==> src/rtl/ro_puf_pkg.sv <==
// Shared definitions for the ring-oscillator PUF controller: FSM state encoding,
// number of oscillator pairs and default counter width.
package ro_puf_pkg;

  localparam int NUM_PAIRS = 8;
  localparam int IDX_W     = 3;
  localparam int CNT_W_DEF = 16;

  typedef enum logic [2:0] {
    ST_IDLE    = 3'd0,
    ST_SELECT  = 3'd1,
    ST_SETTLE  = 3'd2,
    ST_MEASURE = 3'd3,
    ST_COMPARE = 3'd4,
    ST_DONE    = 3'd5
  } state_e;

  function automatic int max_int(input int a, input int b);
    return (a > b) ? a : b;
  endfunction

endpackage

==> src/rtl/ro_edge_cnt.sv <==
// Two-flop synchronizer, rising-edge detector and saturating edge counter for one
// selected oscillator output.
module ro_edge_cnt #(
  parameter int CNT_W = 16
) (
  input  logic             clk,
  input  logic             rst,
  input  logic             osc_i,
  input  logic             clr_i,
  input  logic             en_i,
  output logic [CNT_W-1:0] cnt_o
);

  logic             sync1_q;
  logic             sync2_q;
  logic             prev_q;
  logic [CNT_W-1:0] cnt_q;
  logic [CNT_W-1:0] cnt_d;
  logic             rise;

  assign rise  = sync2_q & ~prev_q;
  assign cnt_o = cnt_q;

  // Saturate at all-ones so a fast oscillator can never wrap below a slow one.
  always_comb begin
    cnt_d = cnt_q;
    if (clr_i) begin
      cnt_d = '0;
    end else if (en_i && rise && (cnt_q != {CNT_W{1'b1}})) begin
      cnt_d = cnt_q + 1'b1;
    end
  end

  always_ff @(posedge clk or posedge rst) begin
    if (rst) begin
      sync1_q <= 1'b0;
      sync2_q <= 1'b0;
      prev_q  <= 1'b0;
      cnt_q   <= '0;
    end else begin
      sync1_q <= osc_i;
      sync2_q <= sync1_q;
      prev_q  <= sync2_q;
      cnt_q   <= cnt_d;
    end
  end

endmodule

==> src/rtl/ro_puf_ctrl.sv <==
// Ring-oscillator PUF controller: walks the challenge mask pair by pair, races the
// A and B oscillators of each enabled pair and records which one was faster.
// Optional macro RO_PUF_CTRL_RAW_CNT_EN adds raw_cnt_a/raw_cnt_b count outputs.
module ro_puf_ctrl
  import ro_puf_pkg::*;
#(
  parameter int SETTLE_CYCLES = 16,
  parameter int WIN_CYCLES    = 1024,
  parameter int CNT_W         = CNT_W_DEF
) (
  input  logic                 clk,
  input  logic                 rst,
  input  logic                 start,
  input  logic [NUM_PAIRS-1:0] challenge,
  output logic                 ro_en,
  input  logic [NUM_PAIRS-1:0] ro_a,
  input  logic [NUM_PAIRS-1:0] ro_b,
  output logic                 busy,
  output logic                 done,
  output logic [NUM_PAIRS-1:0] response
`ifdef RO_PUF_CTRL_RAW_CNT_EN
  ,
  output logic [CNT_W-1:0]     raw_cnt_a,
  output logic [CNT_W-1:0]     raw_cnt_b
`endif
);

  localparam int TMR_MAX = max_int(SETTLE_CYCLES, WIN_CYCLES);
  localparam int TMR_W   = $clog2(TMR_MAX + 1);

  state_e               state_q, state_d;
  logic [IDX_W-1:0]     idx_q, idx_d;
  logic [NUM_PAIRS-1:0] chal_q, chal_d;
  logic [NUM_PAIRS-1:0] resp_q, resp_d;
  logic [TMR_W-1:0]     tmr_q, tmr_d;
  logic [CNT_W-1:0]     cnt_a;
  logic [CNT_W-1:0]     cnt_b;
  logic                 last_idx;
  logic                 cnt_clr;
  logic                 cnt_en;

  assign last_idx = (idx_q == IDX_W'(NUM_PAIRS - 1));
  assign cnt_clr  = (state_q == ST_SETTLE);
  assign cnt_en   = (state_q == ST_MEASURE);

  assign ro_en    = (state_q == ST_SETTLE) || (state_q == ST_MEASURE);
  assign busy     = (state_q != ST_IDLE);
  assign done     = (state_q == ST_DONE);
  assign response = resp_q;

  // The pair mux sits ahead of the synchronizers; SETTLE absorbs the switch glitch.
  ro_edge_cnt #(.CNT_W(CNT_W)) u_cnt_a (
    .clk   (clk),
    .rst   (rst),
    .osc_i (ro_a[idx_q]),
    .clr_i (cnt_clr),
    .en_i  (cnt_en),
    .cnt_o (cnt_a)
  );

  ro_edge_cnt #(.CNT_W(CNT_W)) u_cnt_b (
    .clk   (clk),
    .rst   (rst),
    .osc_i (ro_b[idx_q]),
    .clr_i (cnt_clr),
    .en_i  (cnt_en),
    .cnt_o (cnt_b)
  );

  always_comb begin
    state_d = state_q;
    idx_d   = idx_q;
    chal_d  = chal_q;
    resp_d  = resp_q;
    tmr_d   = tmr_q;
    case (state_q)
      ST_IDLE: begin
        if (start) begin
          chal_d  = challenge;
          resp_d  = '0;
          idx_d   = '0;
          state_d = ST_SELECT;
        end
      end
      ST_SELECT: begin
        if (chal_q[idx_q]) begin
          tmr_d   = '0;
          state_d = ST_SETTLE;
        end else if (last_idx) begin
          state_d = ST_DONE;
        end else begin
          idx_d = idx_q + 1'b1;
        end
      end
      ST_SETTLE: begin
        if (tmr_q == TMR_W'(SETTLE_CYCLES - 1)) begin
          tmr_d   = '0;
          state_d = ST_MEASURE;
        end else begin
          tmr_d = tmr_q + 1'b1;
        end
      end
      ST_MEASURE: begin
        if (tmr_q == TMR_W'(WIN_CYCLES - 1)) begin
          tmr_d   = '0;
          state_d = ST_COMPARE;
        end else begin
          tmr_d = tmr_q + 1'b1;
        end
      end
      ST_COMPARE: begin
        // A tie resolves to 0 because only a strictly greater A count sets the bit.
        resp_d[idx_q] = (cnt_a > cnt_b);
        if (last_idx) begin
          state_d = ST_DONE;
        end else begin
          idx_d   = idx_q + 1'b1;
          state_d = ST_SELECT;
        end
      end
      ST_DONE: begin
        state_d = ST_IDLE;
      end
      default: begin
        state_d = ST_IDLE;
      end
    endcase
  end

  always_ff @(posedge clk or posedge rst) begin
    if (rst) begin
      state_q <= ST_IDLE;
      idx_q   <= '0;
      chal_q  <= '0;
      resp_q  <= '0;
      tmr_q   <= '0;
    end else begin
      state_q <= state_d;
      idx_q   <= idx_d;
      chal_q  <= chal_d;
      resp_q  <= resp_d;
      tmr_q   <= tmr_d;
    end
  end

`ifdef RO_PUF_CTRL_RAW_CNT_EN
  logic [CNT_W-1:0] raw_a_q;
  logic [CNT_W-1:0] raw_b_q;

  always_ff @(posedge clk or posedge rst) begin
    if (rst) begin
      raw_a_q <= '0;
      raw_b_q <= '0;
    end else if (state_q == ST_COMPARE) begin
      raw_a_q <= cnt_a;
      raw_b_q <= cnt_b;
    end
  end

  assign raw_cnt_a = raw_a_q;
  assign raw_cnt_b = raw_b_q;
`endif

endmodule

==> config.mk <==
export PLATFORM = ihp-sg13g2
export DESIGN_NAME = ro_puf_ctrl
export DESIGN_NICKNAME = d
export VERILOG_FILES = /design/src/rtl/ro_puf_pkg.sv /design/src/rtl/ro_edge_cnt.sv /design/src/rtl/ro_puf_ctrl.sv
export SDC_FILE = /design/constraint.sdc
export NUM_CORES = 1
export LEC_CHECK = 0
export ABC_AREA = 1
export ABC_CLOCK_PERIOD_IN_PS = 2100
export BUFFER_PORTS_ARGS = -buffer_cell sg13g2_buf_2
export CORE_ASPECT_RATIO = 0.7
export CORE_MARGIN = 24
export CORE_UTILIZATION = 50
export CTS_CLUSTER_DIAMETER = 50
export DETAILED_ROUTE_END_ITERATION = 12
export GPL_ROUTABILITY_DRIVEN = 0
export PLACE_DENSITY = 0.68
export SLEW_MARGIN = 20
export SYNTH_ARGS = -nofsm -noshare
export SYNTH_HDL_FRONTEND = slang
export SYNTH_HIERARCHICAL = 1
export SYNTH_SLANG_ARGS = --single-unit
==> constraint.sdc <==
create_clock -name clk -period 2.1 [get_ports clk]
set_input_delay 0.42 -clock clk [delete_from_list [all_inputs] [get_ports clk]]
set_output_delay 0.42 -clock clk [all_outputs]
set_load 0.01 [all_outputs]
==> ihp-sg13g2_excerpts/config.mk <==
# From ihp-sg13g2/config.mk (excerpt)
# A value set with ?= is a default, which the design's own settings replace.
export DONT_USE_CELLS += \
sg13g2_lgcp_1 \
sg13g2_sighold \
sg13g2_slgcp_1 \
sg13g2_dfrbp_2
export CORE_MARGIN ?= 17.5
export PLACE_DENSITY ?= 0.65
export MIN_ROUTING_LAYER    ?= Metal2
export MAX_ROUTING_LAYER    ?= Metal5
==> ihp-sg13g2_excerpts/tech.lef <==
# From ihp-sg13g2/lef/sg13g2_tech.lef (excerpt)
LAYER Metal1
  TYPE ROUTING ;
  DIRECTION HORIZONTAL ;
  PITCH 0.42 ;
  WIDTH 0.16 ;
END Metal1
LAYER Metal2
  TYPE ROUTING ;
  DIRECTION VERTICAL ;
  PITCH 0.48 ;
  WIDTH 0.20 ;
END Metal2
LAYER Metal3
  TYPE ROUTING ;
  DIRECTION HORIZONTAL ;
  PITCH 0.42 ;
  WIDTH 0.20 ;
END Metal3
LAYER Metal4
  TYPE ROUTING ;
  DIRECTION VERTICAL ;
  PITCH 0.48 ;
  WIDTH 0.20 ;
END Metal4
LAYER Metal5
  TYPE ROUTING ;
  DIRECTION HORIZONTAL ;
  PITCH 0.42 ;
  WIDTH 0.20 ;
END Metal5
# From ihp-sg13g2/lef/sg13g2_stdcell.lef (excerpt)
SITE CoreSite
  CLASS CORE ;
  SIZE 0.48 BY 3.78 ;
END CoreSite
==> ihp-sg13g2_excerpts/setRC.tcl <==
# From ihp-sg13g2/setRC.tcl (excerpt)
# Resistance in kohm and capacitance in pF, per um of wire. Final timing uses extracted values instead.
set_layer_rc -layer Metal2 -resistance 2.53519E-03 -capacitance 1.69121E-04
set_layer_rc -layer Metal3 -resistance 1.54329E-03 -capacitance 1.82832E-04
set_layer_rc -layer Metal4 -resistance 6.31424E-04 -capacitance 1.66454E-04
set_layer_rc -layer Metal5 -resistance 6.84051E-04 -capacitance 8.57431E-05
set_wire_rc -signal -resistance 2.07259E-03 -capacitance 1.73072E-04
set_wire_rc -clock -resistance 2.48603E-03 -capacitance 1.44812E-04
==> ihp-sg13g2_excerpts/cells.lib <==
/* An excerpt, not the whole library; the values are those that the flow read. It holds, for a
   selection of cell families, the type with the most instances after synthesis of run 1. Some cells
   of the worst setup path after layout of run 1 are included. Some of that path's arcs have their
   delay table, with only the index points near the path's slews and loads. Everything else is left
   out. */
/* ihp-sg13g2/lib/sg13g2_stdcell_typ_1p20V_25C.lib */
library (sg13g2_stdcell_typ_1p20V_25C) {
  delay_model : table_lookup;
  capacitive_load_unit (1,pf);
  leakage_power_unit : "1pW";
  time_unit : "1ns";
  voltage_unit : "1V";
  nom_temperature : 25;
  nom_voltage : 1.2;
  operating_conditions (sg13g2_stdcell_typ_1p20V_25C) {
    process : 1;
    temperature : 25;
    voltage : 1.2;
  }
  lu_table_template (TIMING_DELAY_7x7ds1) {
    variable_1 : input_net_transition;
    variable_2 : total_output_net_capacitance;
  }
  cell (sg13g2_buf_2) {
    area : 9.072;
    pin (X) {
      direction : "output";
      function : "A";
      timing () {
        related_pin : "A";
        timing_sense : positive_unate;
        timing_type : combinational;
        cell_fall (TIMING_DELAY_7x7ds1) {
          index_1 ("0.0966, 0.174, 0.3294");
          index_2 ("0.001, 0.0468");
          values ( \
            "0.0973287, 0.160149", \
            "0.121182, 0.185907", \
            "0.154834, 0.224317" \
          );
        }
      }
    }
    pin (A) {
      direction : "input";
      capacitance : 0.00261926;
    }
  }
  cell (sg13g2_dfrbpq_1) {
    area : 48.9888;
    cell_leakage_power : 510.516;
    pin (Q) {
      direction : "output";
      function : "IQ";
      timing () {
        related_pin : "CLK";
        timing_sense : non_unate;
        timing_type : rising_edge;
        cell_rise (TIMING_DELAY_7x7ds1) {
          index_1 ("0.0186, 0.0966, 0.174");
          index_2 ("0.0234, 0.039");
          values ( \
            "0.221556, 0.264872", \
            "0.259702, 0.303134", \
            "0.28525, 0.328671" \
          );
        }
      }
    }
    pin (CLK) {
      direction : "input";
      capacitance : 0.00276968;
    }
    pin (D) {
      direction : "input";
      capacitance : 0.00141962;
    }
    pin (RESET_B) {
      direction : "input";
      capacitance : 0.00508666;
    }
    ff (IQ,IQN) {
      clear : "RESET_B'";
      clocked_on : "CLK";
      next_state : "D";
    }
  }
  cell (sg13g2_inv_1) {
    area : 5.4432;
    cell_leakage_power : 63.0032;
    pin (Y) {
      direction : "output";
      function : "!(A)";
    }
    pin (A) {
      direction : "input";
      capacitance : 0.00286745;
    }
  }
  cell (sg13g2_nand2_1) {
    area : 7.2576;
    cell_leakage_power : 81.2456;
    pin (Y) {
      direction : "output";
      function : "!(A*B)";
    }
    pin (A) {
      direction : "input";
      capacitance : 0.00288593;
    }
    pin (B) {
      direction : "input";
      capacitance : 0.00297812;
    }
  }
  cell (sg13g2_nand2_2) {
    area : 10.8864;
    pin (Y) {
      direction : "output";
      function : "!(A*B)";
      timing () {
        related_pin : "A";
        timing_sense : negative_unate;
        timing_type : combinational;
        cell_rise (TIMING_DELAY_7x7ds1) {
          index_1 ("0.0186, 0.0966, 0.174");
          index_2 ("0.001, 0.0468");
          values ( \
            "0.0204448, 0.0866931", \
            "0.0389719, 0.129352", \
            "0.0479238, 0.162963" \
          );
        }
      }
    }
    pin (A) {
      direction : "input";
      capacitance : 0.00559162;
    }
    pin (B) {
      direction : "input";
      capacitance : 0.00571313;
    }
  }
  cell (sg13g2_nand3_1) {
    area : 9.072;
    pin (Y) {
      direction : "output";
      function : "!(A*B*C)";
      timing () {
        related_pin : "C";
        timing_sense : negative_unate;
        timing_type : combinational;
        cell_fall (TIMING_DELAY_7x7ds1) {
          index_1 ("0.0966, 0.174, 0.3294");
          index_2 ("0.001, 0.0234");
          values ( \
            "0.0828929, 0.223763", \
            "0.099889, 0.250183", \
            "0.123249, 0.295429" \
          );
        }
      }
    }
    pin (A) {
      direction : "input";
      capacitance : 0.00287977;
    }
    pin (B) {
      direction : "input";
      capacitance : 0.00300949;
    }
    pin (C) {
      direction : "input";
      capacitance : 0.00297917;
    }
  }
  cell (sg13g2_nand4_1) {
    area : 10.8864;
    pin (Y) {
      direction : "output";
      function : "!(A*B*C*D)";
      timing () {
        related_pin : "A";
        timing_sense : negative_unate;
        timing_type : combinational;
        cell_fall (TIMING_DELAY_7x7ds1) {
          index_1 ("0.0186, 0.0966, 0.174, 0.3294");
          index_2 ("0.001, 0.0234");
          values ( \
            "0.0571422, 0.23621", \
            "0.0832838, 0.269501", \
            "0.101703, 0.302745", \
            "0.128065, 0.362824" \
          );
        }
      }
      timing () {
        related_pin : "D";
        timing_sense : negative_unate;
        timing_type : combinational;
        cell_fall (TIMING_DELAY_7x7ds1) {
          index_1 ("0.0186, 0.0966, 0.174");
          index_2 ("0.001, 0.0234");
          values ( \
            "0.0829563, 0.26089", \
            "0.108794, 0.289985", \
            "0.1265, 0.313436" \
          );
        }
      }
    }
    pin (A) {
      direction : "input";
      capacitance : 0.00287103;
    }
    pin (B) {
      direction : "input";
      capacitance : 0.00301034;
    }
    pin (C) {
      direction : "input";
      capacitance : 0.00302907;
    }
    pin (D) {
      direction : "input";
      capacitance : 0.00299934;
    }
  }
  cell (sg13g2_nor3_2) {
    area : 16.3296;
    pin (Y) {
      direction : "output";
      function : "!(A+B+C)";
      timing () {
        related_pin : "C";
        timing_sense : negative_unate;
        timing_type : combinational;
        cell_rise (TIMING_DELAY_7x7ds1) {
          index_1 ("0.0186, 0.0966");
          index_2 ("0.001, 0.0468");
          values ( \
            "0.0462979, 0.253526", \
            "0.0695274, 0.282839" \
          );
        }
      }
    }
    pin (A) {
      direction : "input";
      capacitance : 0.00575969;
    }
    pin (B) {
      direction : "input";
      capacitance : 0.0057518;
    }
    pin (C) {
      direction : "input";
      capacitance : 0.00557185;
    }
  }
}
# The excerpt's cells in the synthesized netlist of run 1
[synth_cell_usage] cell="nand2_1" n=150 total_area_um2=1088.6
[synth_cell_usage] cell="dfrbpq_1" n=71 total_area_um2=3478.2
[synth_cell_usage] cell="inv_1" n=70 total_area_um2=381.0
[synth_cell_usage] cell="nand3_1" n=61 total_area_um2=553.4
[synth_cell_usage] cell="nor3_2" n=11 total_area_um2=179.6
[synth_cell_usage] cell="nand4_1" n=11 total_area_um2=119.8
[synth_cell_usage] cell="nand2_2" n=9 total_area_um2=98.0
[synth_cell_usage] cell="buf_2" n=2 total_area_um2=18.1
[synth_cell_usage] cell="other types (17)" n=193 total_area_um2=1765.0
[synth_cell_usage] cell="all cells" n=578 total_area_um2=7681.8

# Slew, load and delay along the final worst setup path of run 1
# Extracted parasitics: loads include the wires, and delays are computed at the effective capacitance, not at the whole load.
[layout_path_start] path_kind="register to register" launch_clock_arrival_ns=0.2923
[layout_path_arcs] cell="dfrbpq_1" arc="CLK->Q" edges="rise->rise" input_wire_delay_ns=0.0000 input_transition_ns=0.0272 load_cap_pF=0.0350 arc_delay_ns=0.2578
[layout_path_arcs] cell="nand2_2" arc="A->Y" edges="rise->fall" input_wire_delay_ns=0.0003 input_transition_ns=0.1471 load_cap_pF=0.0125 arc_delay_ns=0.0908
[layout_path_arcs] cell="nor3_2" arc="C->Y" edges="fall->rise" input_wire_delay_ns=0.0001 input_transition_ns=0.0674 load_cap_pF=0.0178 arc_delay_ns=0.1380
[layout_path_arcs] cell="nand4_1" arc="A->Y" edges="rise->fall" input_wire_delay_ns=0.0003 input_transition_ns=0.1454 load_cap_pF=0.0126 arc_delay_ns=0.1961
[layout_path_arcs] cell="nor3_2" arc="B->Y" edges="fall->rise" input_wire_delay_ns=0.0001 input_transition_ns=0.1792 load_cap_pF=0.0123 arc_delay_ns=0.1590
[layout_path_arcs] cell="nand4_1" arc="D->Y" edges="rise->fall" input_wire_delay_ns=0.0002 input_transition_ns=0.1230 load_cap_pF=0.0111 arc_delay_ns=0.1973
[layout_path_arcs] cell="nor3_2" arc="B->Y" edges="fall->rise" input_wire_delay_ns=0.0001 input_transition_ns=0.1583 load_cap_pF=0.0123 arc_delay_ns=0.1548
[layout_path_arcs] cell="nand3_1" arc="C->Y" edges="rise->fall" input_wire_delay_ns=0.0001 input_transition_ns=0.1209 load_cap_pF=0.0128 arc_delay_ns=0.1636
[layout_path_arcs] cell="nand2_2" arc="A->Y" edges="fall->rise" input_wire_delay_ns=0.0002 input_transition_ns=0.1343 load_cap_pF=0.0163 arc_delay_ns=0.0774
[layout_path_arcs] cell="nand2_2" arc="A->Y" edges="rise->fall" input_wire_delay_ns=0.0001 input_transition_ns=0.0612 load_cap_pF=0.0308 arc_delay_ns=0.1118
[layout_path_arcs] cell="buf_2" arc="A->X" edges="fall->fall" input_wire_delay_ns=0.0003 input_transition_ns=0.1170 load_cap_pF=0.0407 arc_delay_ns=0.1578
[layout_path_arcs] cell="nand2_1" arc="A->Y" edges="fall->rise" input_wire_delay_ns=0.0012 input_transition_ns=0.0763 load_cap_pF=0.0079 arc_delay_ns=0.0628
[layout_path_arcs] cell="nand2_1" arc="A->Y" edges="rise->fall" input_wire_delay_ns=0.0001 input_transition_ns=0.0507 load_cap_pF=0.0049 arc_delay_ns=0.0572
[layout_path_end] arrival_ns=2.1197 required_time_ns=2.2732 setup_slack_ns=0.1535

==> run_results.csv, run 1 <==
group,metric,value,unit
synthesis,synth.distinct_cells,25,
run,drv_cap,0,
hold_path,hold_path_class,"register to register",
cells_and_area,fillers,768,
cells_and_area,area_growth,17.1,%
clocking,cts_max_level,4,
die,core_area,14500,µm²
clocking,cts_tree,"done",
global_route,grt_use_total,6.71,%
synthesis,synth_nets,605,
drt,vias,4003,
sta,period_share,92.7,%
cells_and_area,multiInputGateArea,3680,µm²
clocking,cts_num_sinks,71,
drt,postRouteAntennaNets,0,
sta,finalSetupViolCount,0,
drt,dr_wl_metal4,488,µm
drt,wl_metal2,7410,µm
global_route,grt_pass1_wl,23600,µm
clocking,clkTransAtPathRegs,0.03,ns
sta,finalHoldViolCount,0,
place,place_hpwl,11100,µm
setup_path,critical_path_required,2.27,ns
sta,worstMarginPinSlew,0.427,ns
die,fp.dieH,152,µm
die,dieArea,29800,µm²
drt,drt-wirelength-per-cell,21.9,µm
place,placed_area,8140,µm²
synthesis,ys_seq_area_share,45.3,%
power_and_ir_drop,p_per_area,592,nW/µm²
setup_path,arrival,2.12,ns
power_and_ir_drop,max-vdd-ir-drop,7.08,mV
clocking,clock_latency,0.29,ns
cells_and_area,drive_gt1_share,13.0,%
place,pre_cts_slack,0.0864,ns
sta,timing.hold.ws,0.195,ns
die,dieWidth,196,µm
sta,layout_setup_ws,0.153,ns
sta,fin_crit,1.95,ns
die,num_rows,26,
cells_and_area,fin_nets,688,
global_route,gr-total-overflow,0,
drt,metal3_length,6740,µm
drt,drt_iter0_drc,249,
setup_path,critPathCaptureType,"register",
synthesis,netlist_area,7680,µm²
global_route,grt_pass1_vias,3945,
global_route,grt_start_max_net_pins,17,
sta,maxSlewViolCount,0,
synthesis,synth_top_area_share,45.3,%
sta,relSlewSlack,83.0,%
synthesis,synth_area_leaders,"dfrbpq_1 (45%), nand2_1 (14%), nand3_1 (7.2%)",
sta,drv_fanout,1,
synthesis,yosysWarnings,5,
synthesis,ys_ff_latch,71,
drt,drc,0,
setup_path,critPathMaxFanout,8,
synthesis,synthCells,578,
setup_path,cp-start-kind,"register",
clocking,cts_buffers,17,
global_route,antenna_found_initial,0,
sta,fin_skew,0.00427,ns
setup_path,path_class,"register to register",
die,taps,0,
drt,first_pass_iters,4,
run_status,status,"complete, but fails checks",
synthesis,yosysTopAreaCell,"dfrbpq_1",
die,num_io_pins,38,
drt,via_per_inst,5.99,
die,initial_core_util,52.9,%
synthesis,syn_area_per_cell,13.3,µm²
drt,wirelength,14600,µm
clocking,ctsLongestPathBuffers,2,
run_status,violations,"max-fanout violations",
cells_and_area,antenna_cells,0,
power_and_ir_drop,leakagePower,395,nW
power_and_ir_drop,finalPower,5.33,mW
cells_and_area,register_area,3480,µm²
place,port_buffers,37,
cells_and_area,fin_area,9000,µm²
clocking,cts-root-buf,"buf_8",
sta,fmax,0.514,GHz
[repair_timing]
| action | 4_1_cts | 5_1_grt |
|---|---|---|
| setup buffers | 0 | 8 |
| hold buffers | 0 | 0 |
| gates resized for setup | 0 | 1 |
| setup endpoints to repair | 0 | 24 |
[synthesized netlist by cell type (all sizes together)]
cell type  count
a21oi         14
a22oi         10
buf           11
dfrbpq        71
inv           73
mux2           7
nand2        159
nand2b         6
nand3         61
nand3b         4
nand4         11
nor2          73
nor2b         11
nor3          42
nor4           3
o21ai         20
xnor2          2
[cell type report]
cell class | count | share of cell area (%)
multi-input combinational | 423 | 40.9
sequential | 71 | 38.6
clock buffer | 17 | 8.33
timing repair buffer | 75 | 7.12
inverter | 73 | 4.48
clock inverter | 9 | 0.544
[power by group]
part,switching [mW],internal (mW)
combinational,0.832,0.434
clock,0.482,1.15
sequential,0.150,2.28
[layer usage]
layer	global-route usage, %	vias to the layer above	share of wire [%]
Metal1	-	2111	-
Metal2	15.9	1791	51
Metal3	11.4	101	46
Metal4	0	0	3.3
Metal5	0	-	0
[kinds of logic after synthesis]
kind of cell | after synthesis | share of synthesized area [%]
AND/OR/NAND/NOR | 370 | 40.4
buffers and inverters | 84 | 6.83
multiplexers | 7 | 1.65
flip-flops | 71 | 45.3
AO/OA/AOI/OAI | 44 | 5.43
XOR/XNOR | 2 | 0.378
[worst paths after layout]
check                                 startpoint                 to  slack, ns  depth (start not counted)
max in group asynchronous                    rst        response[5]       1.32                          3
worst max register to register  u_cnt_a/cnt_o[0]  u_cnt_a/cnt_o[13]       0.15                         12
worst max-delay path            u_cnt_a/cnt_o[0]  u_cnt_a/cnt_o[13]       0.15                         12
min in group asynchronous                    rst    u_cnt_b/sync2_q       0.45                          2
worst min-delay path             u_cnt_b/sync1_q    u_cnt_b/sync2_q       0.20                          0
worst min register to register   u_cnt_b/sync1_q    u_cnt_b/sync2_q       0.20                          0
[through the flow]
step	TNS [ns]	utilization [%]	std cells
after floorplan	0	-	578
after global placement	0	56.0	634
after detailed placement	0	56.0	634
after CTS	0	61.5	660
after global routing	-0.00257	61.9	668
final	0	61.9	668
[critical path, cell delays in order, from the launching register on]
cell,delay (ns)
dfrbpq_1,0.26
nand2_2,0.09
nor3_2,0.14
nand4_1,0.20
nor3_2,0.16
nand4_1,0.20
nor3_2,0.15
nand3_1,0.16
nand2_2,0.08
nand2_2,0.11
buf_2,0.16
nand2_1,0.06
nand2_1,0.06
[cells in the final DEF, fill, tap and decap left out, drive strengths merged]
cell type,Yosys,final
nand2,159,159
buf,11,92
inv,73,82
nor2,73,73
dfrbpq,71,71
nand3,61,61
nor3,42,42
o21ai,20,20
a21oi,14,14
nand4,11,11
nor2b,11,11
a22oi,10,10
mux2,7,7
nand2b,6,6
nand3b,4,4
nor4,3,3
xnor2,2,2
[registers in the layout, indices dropped and copies added, names as in the netlist]
signal           count
tmr_q               11
u_cnt_a/prev_q       1
state_q              3
u_cnt_b/prev_q       1
u_cnt_a/sync1_q      1
u_cnt_a/cnt_o       16
u_cnt_b/sync2_q      1
chal_q               8
response             8
idx_q                3
u_cnt_b/cnt_o       16
u_cnt_a/sync2_q      1
u_cnt_b/sync1_q      1
Note: power is estimated with default switching activity, not from simulation.
==> inputs of run 2 (changes only) <==
ABC_CLOCK_PERIOD_IN_PS = 1850   (was 2100)
clock period = 1.85 ns   (was 2.1 ns; I/O delays follow)
==> run_results.csv, run 2 (synthesized netlist as in run 1, its figures left out) <==
group,metric,value,unit
run_status,status,"complete, but fails checks",
run_status,violations,"max-fanout violations",
sta,relSlewSlack,85.2,%
die,initial_core_util,52.9,%
drt,drt-wirelength-per-cell,22.2,µm
die,num_rows,26,
cells_and_area,fin_nets,707,
run,drv_cap,0,
drt,vias,4064,
setup_path,critPathCaptureType,"register",
drt,first_pass_iters,4,
drt,via_per_inst,5.92,
sta,maxSlewViolCount,0,
clocking,cts_tree,"done",
die,fp.dieH,152,µm
cells_and_area,final_cell_mix,"nand2_1 (149), inv_1 (78), nor2_1 (69)",
sta,finalHoldViolCount,0,
clocking,ctsLongestPathBuffers,2,
clocking,cts_hold_buf,0,
setup_path,critPathMaxFanout,8,
sta,grt_setup_unrepaired,"yes",
global_route,gr-total-overflow,0,
sta,fin_skew,0.00701,ns
setup_path,cpMostUsedCell,"nor3_2",
sta,finalSetupViolCount,0,
power_and_ir_drop,p_per_area,669,nW/µm²
sta,fin_crit,1.77,ns
sta,fmax,0.566,GHz
power_and_ir_drop,leakagePower,385,nW
global_route,grt_use_total,6.94,%
power_and_ir_drop,finalPower,6.13,mW
clocking,clock_latency,0.30,ns
die,num_io_pins,38,
drt,drt_iter0_drc,380,
die,dieWidth,196,µm
cells_and_area,layout.cells.most_common,"nand2_1",
setup_path,path_buf_inv,2,
global_route,grt_start_max_net_pins,17,
die,taps,0,
sta,period_share,95.5,%
clocking,cts_buffers,17,
cells_and_area,stdcell_count,687,
clocking,cts_max_level,4,
clocking,cts-root-buf,"buf_8",
hold_path,hold_path_class,"register to register",
die,core_area,14500,µm²
setup_path,cp-start-kind,"register",
drt,drc,0,
sta,worstMarginPinSlew,0.370,ns
drt,wirelength,15200,µm
global_route,antenna_found_initial,0,
place,place_hpwl,11400,µm
setup_path,critical_path_required,2.03,ns
power_and_ir_drop,max-vdd-ir-drop,6.01,mV
cells_and_area,drive_gt1_share,14.3,%
drt,postRouteAntennaNets,0,
cells_and_area,antenna_cells,0,
setup_path,path_class,"register to register",
setup_path,crit_slowest_cell,"dfrbpq_2",
die,dieArea,29800,µm²
global_route,grt_pass1_wl,24400,µm
cells_and_area,area_growth,19.3,%
place,port_buffers,37,
place,dp.cells,640,
setup_path,arrival,1.94,ns
setup_path,cpPeakStageDelay,0.21,ns
setup_path,crit_family,"simple AND/OR/NAND/NOR gates",
clocking,clkTransAtPathRegs,0.03,ns
setup_path,path_cells,"nand2_2 -> nor3_2 -> nand4_1 -> buf_2 -> nor3_2 -> nand4_1 -> nor3_2 -> nand3_1 -> nand2_2 -> buf_2 -> nand3_1 -> nand2_1",
global_route,grt_pass1_vias,3939,
clocking,cts_num_sinks,71,
sta,drv_fanout,1,
-- run 2: routing by layer --
layer	GRT usage (%)	wire, µm	vias to the layer above
Metal2	16.9	7790	1820
Metal4	0.0879	583	0
Metal1	-	-	2141
Metal3	11.3	6850	103
Metal5	0	0	-
-- run 2: layout make-up --
| type | count | area, µm² |
|---|---|---|
| Fill cell | 774 | 5370 |
| Multi-Input combinational cell | 423 | 3680 |
| Sequential cell | 71 | 3490 |
| Timing Repair Buffer | 94 | 791 |
| Clock buffer | 17 | 749 |
| Inverter | 73 | 405 |
| Clock inverter | 9 | 49.0 |
-- run 2: worst paths after layout --
kind | start | to | slack [ns] | depth (start not counted)
min reg2reg | u_cnt_a/sync1_q | u_cnt_a/sync2_q | 0.19 | 0
max | u_cnt_b/cnt_o[0] | u_cnt_b/cnt_o[1] | 0.08 | 12
max in group asynchronous | rst | u_cnt_a/cnt_o[8] | 1.05 | 3
min | u_cnt_a/sync1_q | u_cnt_a/sync2_q | 0.19 | 0
min in group asynchronous | rst | chal_q[7] | 0.40 | 2
max reg2reg | u_cnt_b/cnt_o[0] | u_cnt_b/cnt_o[1] | 0.08 | 12
-- run 2: power breakdown --
part / switching, mW / internal (mW) / total (mW)
registers: 0.160 / 2.60 / 2.76
logic: 0.970 / 0.548 / 1.52
clock network: 0.551 / 1.31 / 1.86
-- run 2: worst reg2reg max path, stage delays in order (launching register included) --
cell and delay, ns:
dfrbpq_2 0.21, nand2_2 0.08, nor3_2 0.16, nand4_1 0.14, buf_2 0.12, nor3_2 0.11, nand4_1 0.18, nor3_2 0.15
nand3_1 0.14, nand2_2 0.07, buf_2 0.13, nand3_1 0.09, nand2_1 0.06
-- run 2: repair_timing --
item	in CTS	in global routing
setup buffers	0	21
resized for setup	0	12
setup endpoints to repair	0	30
-- run 2: metrics by stage --
step | hold WS, ns | utilization (%) | cell area (µm²) | setup WS (ns) | TNS, ns
floorplan | 0.184 | - | 7680 | 0.222 | 0
global placement | 0.186 | 56.3 | 8170 | 0.145 | 0
detailed placement | 0.187 | 56.3 | 8170 | 0.0432 | 0
CTS | 0.192 | 61.8 | 8970 | 0.0381 | 0
global route | 0.186 | 63.1 | 9160 | -0.0569 | -0.616
finish | 0.192 | 63.1 | 9160 | 0.0837 | 0
==> inputs of run 3 (changes only) <==
CTS_BUF_LIST = sg13g2_buf_4 sg13g2_buf_8   (was not set)
==> run_results.csv, run 3 (synthesized netlist as in run 1, its figures left out) <==
group,metric,value,unit
run_status,status,"complete, but fails checks",
run_status,violations,"max-fanout violations",
sta,fmax,0.567,GHz
die,dieArea,29800,µm²
clocking,cts_num_sinks,71,
clocking,cts_max_level,4,
setup_path,critPathCaptureType,"register",
die,taps,0,
sta,drv_fanout,1,
cells_and_area,drive_gt1_share,16.3,%
power_and_ir_drop,finalPower,5.44,mW
clocking,cts-root-buf,"buf_8",
power_and_ir_drop,switchingPower,1.59,mW
global_route,grt_pass1_wl,24300,µm
sta,grt_setup_unrepaired,"yes",
power_and_ir_drop,p_int,3.85,mW
cells_and_area,final_cell_mix,"nand2_1 (136), inv_1 (78), nor2_1 (69)",
sta,finalSetupViolCount,0,
die,num_rows,26,
global_route,gr-total-overflow,0,
sta,relSlewSlack,84.5,%
power_and_ir_drop,p_comb_share,28.6,%
drt,drc,0,
setup_path,crit_family,"simple AND/OR/NAND/NOR gates",
cells_and_area,utilization,61.1,%
cells_and_area,fin_nets,707,
cells_and_area,antenna_cells,0,
setup_path,path_cells,"nand2_2 -> nor3_2 -> nand4_1 -> buf_2 -> nor3_2 -> nand4_1 -> nor3_2 -> nand3_1 -> nand2_2 -> buf_2 -> nand3_1 -> nand2_1",
clocking,ctsLongestPathBuffers,2,
sta,maxSlewViolCount,0,
run,drv_cap,0,
sta,layout_setup_ws,0.0858,ns
hold_path,hold_path_class,"register to register",
cells_and_area,fillers,793,
setup_path,path_buf_inv,2,
drt,wirelength,15100,µm
die,num_io_pins,38,
power_and_ir_drop,max-vdd-ir-drop,8.62,mV
global_route,grt_start_max_net_pins,17,
setup_path,cpMostUsedCell,"nor3_2",
sta,period_share,95.4,%
die,core_area,14500,µm²
drt,first_pass_iters,4,
drt,postRouteAntennaNets,0,
setup_path,cpPeakStageDelay,0.22,ns
power_and_ir_drop,seq_power_share,50.7,%
clocking,cts_buffers,17,
place,place_hpwl,11400,µm
die,initial_core_util,52.9,%
die,dieWidth,196,µm
sta,fin_setup_tns,0,ns
drt,via_per_inst,5.91,
setup_path,cp-start-kind,"register",
setup_path,crit_slowest_cell,"dfrbpq_2",
place,pre_cts_slack,0.0432,ns
place,port_buffers,37,
setup_path,ff2ff_setup_slack,0.09,ns
setup_path,critical_path_required,1.96,ns
drt,drt_iter0_drc,310,
cells_and_area,layout.cells.most_common,"nand2_1",
clocking,clock_latency,0.23,ns
global_route,grt_use_total,6.87,%
setup_path,critPathMaxFanout,8,
power_and_ir_drop,leakagePower,394,nW
drt,drt-wirelength-per-cell,21.9,µm
power_and_ir_drop,p_per_area,612,nW/µm²
sta,worstMarginPinSlew,0.388,ns
cells_and_area,area_growth,15.6,%
power_and_ir_drop,pwr-share-clk,20.8,%
clocking,clkTransAtPathRegs,0.03,ns
clocking,cts_hold_buf,0,
sta,fin_crit,1.76,ns
setup_path,arrival,1.87,ns
sta,timing.hold.ws,0.193,ns
drt,vias,4058,
die,fp.dieH,152,µm
global_route,antenna_found_initial,0,
sta,fin_skew,0.00549,ns
global_route,grt_pass1_vias,3950,
power_and_ir_drop,switching_share,29.3,%
sta,finalHoldViolCount,0,
setup_path,path_class,"register to register",
clocking,cts_tree,"done",
run 3: changes by cell type in the layout (fill, tap and decap cells not counted):
| cell | change |
|---|---|
| nand2_1 | -13 |
| nand2_2 | +13 |
| buf_16 | -16 |
| buf_8 | +17 |
| buf_1 | -1 |
run 3: what timing repair did:
item	CTS	global route
endpoints found under the setup margin	0	30
gates resized for setup	0	27
setup buffers	0	21
run 3: worst paths after layout:
path,end,from,depth (start not counted)
setup / recovery,u_cnt_b/cnt_o[1],u_cnt_b/cnt_o[0],12
hold / removal,u_cnt_a/sync2_q,u_cnt_a/sync1_q,0
setup reg to reg,u_cnt_b/cnt_o[1],u_cnt_b/cnt_o[0],12
hold reg to reg,u_cnt_a/sync2_q,u_cnt_a/sync1_q,0
max in group asynchronous,u_cnt_a/cnt_o[0],rst,3
min in group asynchronous,chal_q[7],rst,2
run 3: through the flow:
step	instances	instance area, µm²
2_1_floorplan	578	7680
3_3_place_gp	640	8170
3_5_place_dp	640	8170
4_1_cts	666	8620
5_1_grt	687	8880
6_report	687	8880
run 3: routing by layer:
metal	vias up	share of wire (%)	wire length, µm	GRT usage [%]
Metal4	0	3.5	534	0.0147
Metal1	2143	-	-	-
Metal3	111	45	6840	11.4
Metal2	1804	51	7690	16.5
Metal5	-	0	0	0
run 3: worst register-to-register path, stage by stage (launching register included):
cell and delay [ns]:
dfrbpq_2 0.22, nand2_2 0.08, nor3_2 0.15, nand4_1 0.15, buf_2 0.12, nor3_2 0.11, nand4_1 0.17, nor3_2 0.15
nand3_1 0.14, nand2_2 0.07, buf_2 0.13, nand3_1 0.09, nand2_1 0.06
run 3: layout make-up:
cell class / count / area, µm² / area share (%)
clock buffer: 17 / 401 / 4.52
clock inverter: 9 / 49.0 / 0.552
inverter: 73 / 405 / 4.56
multi-input combinational: 423 / 3730 / 42.0
sequential: 71 / 3490 / 39.3
timing repair buffer: 94 / 807 / 9.09
run 3: power groups by stage:
stage	Sequential, mW	Clock, mW	Combinational [mW]
2_1_floorplan	2.74	0	1.01
3_3_place_gp	2.76	0	1.41
3_5_place_dp	2.77	0	1.45
4_1_cts	2.75	1.15	1.45
5_1_grt	2.79	1.22	1.74
6_report	2.76	1.13	1.55
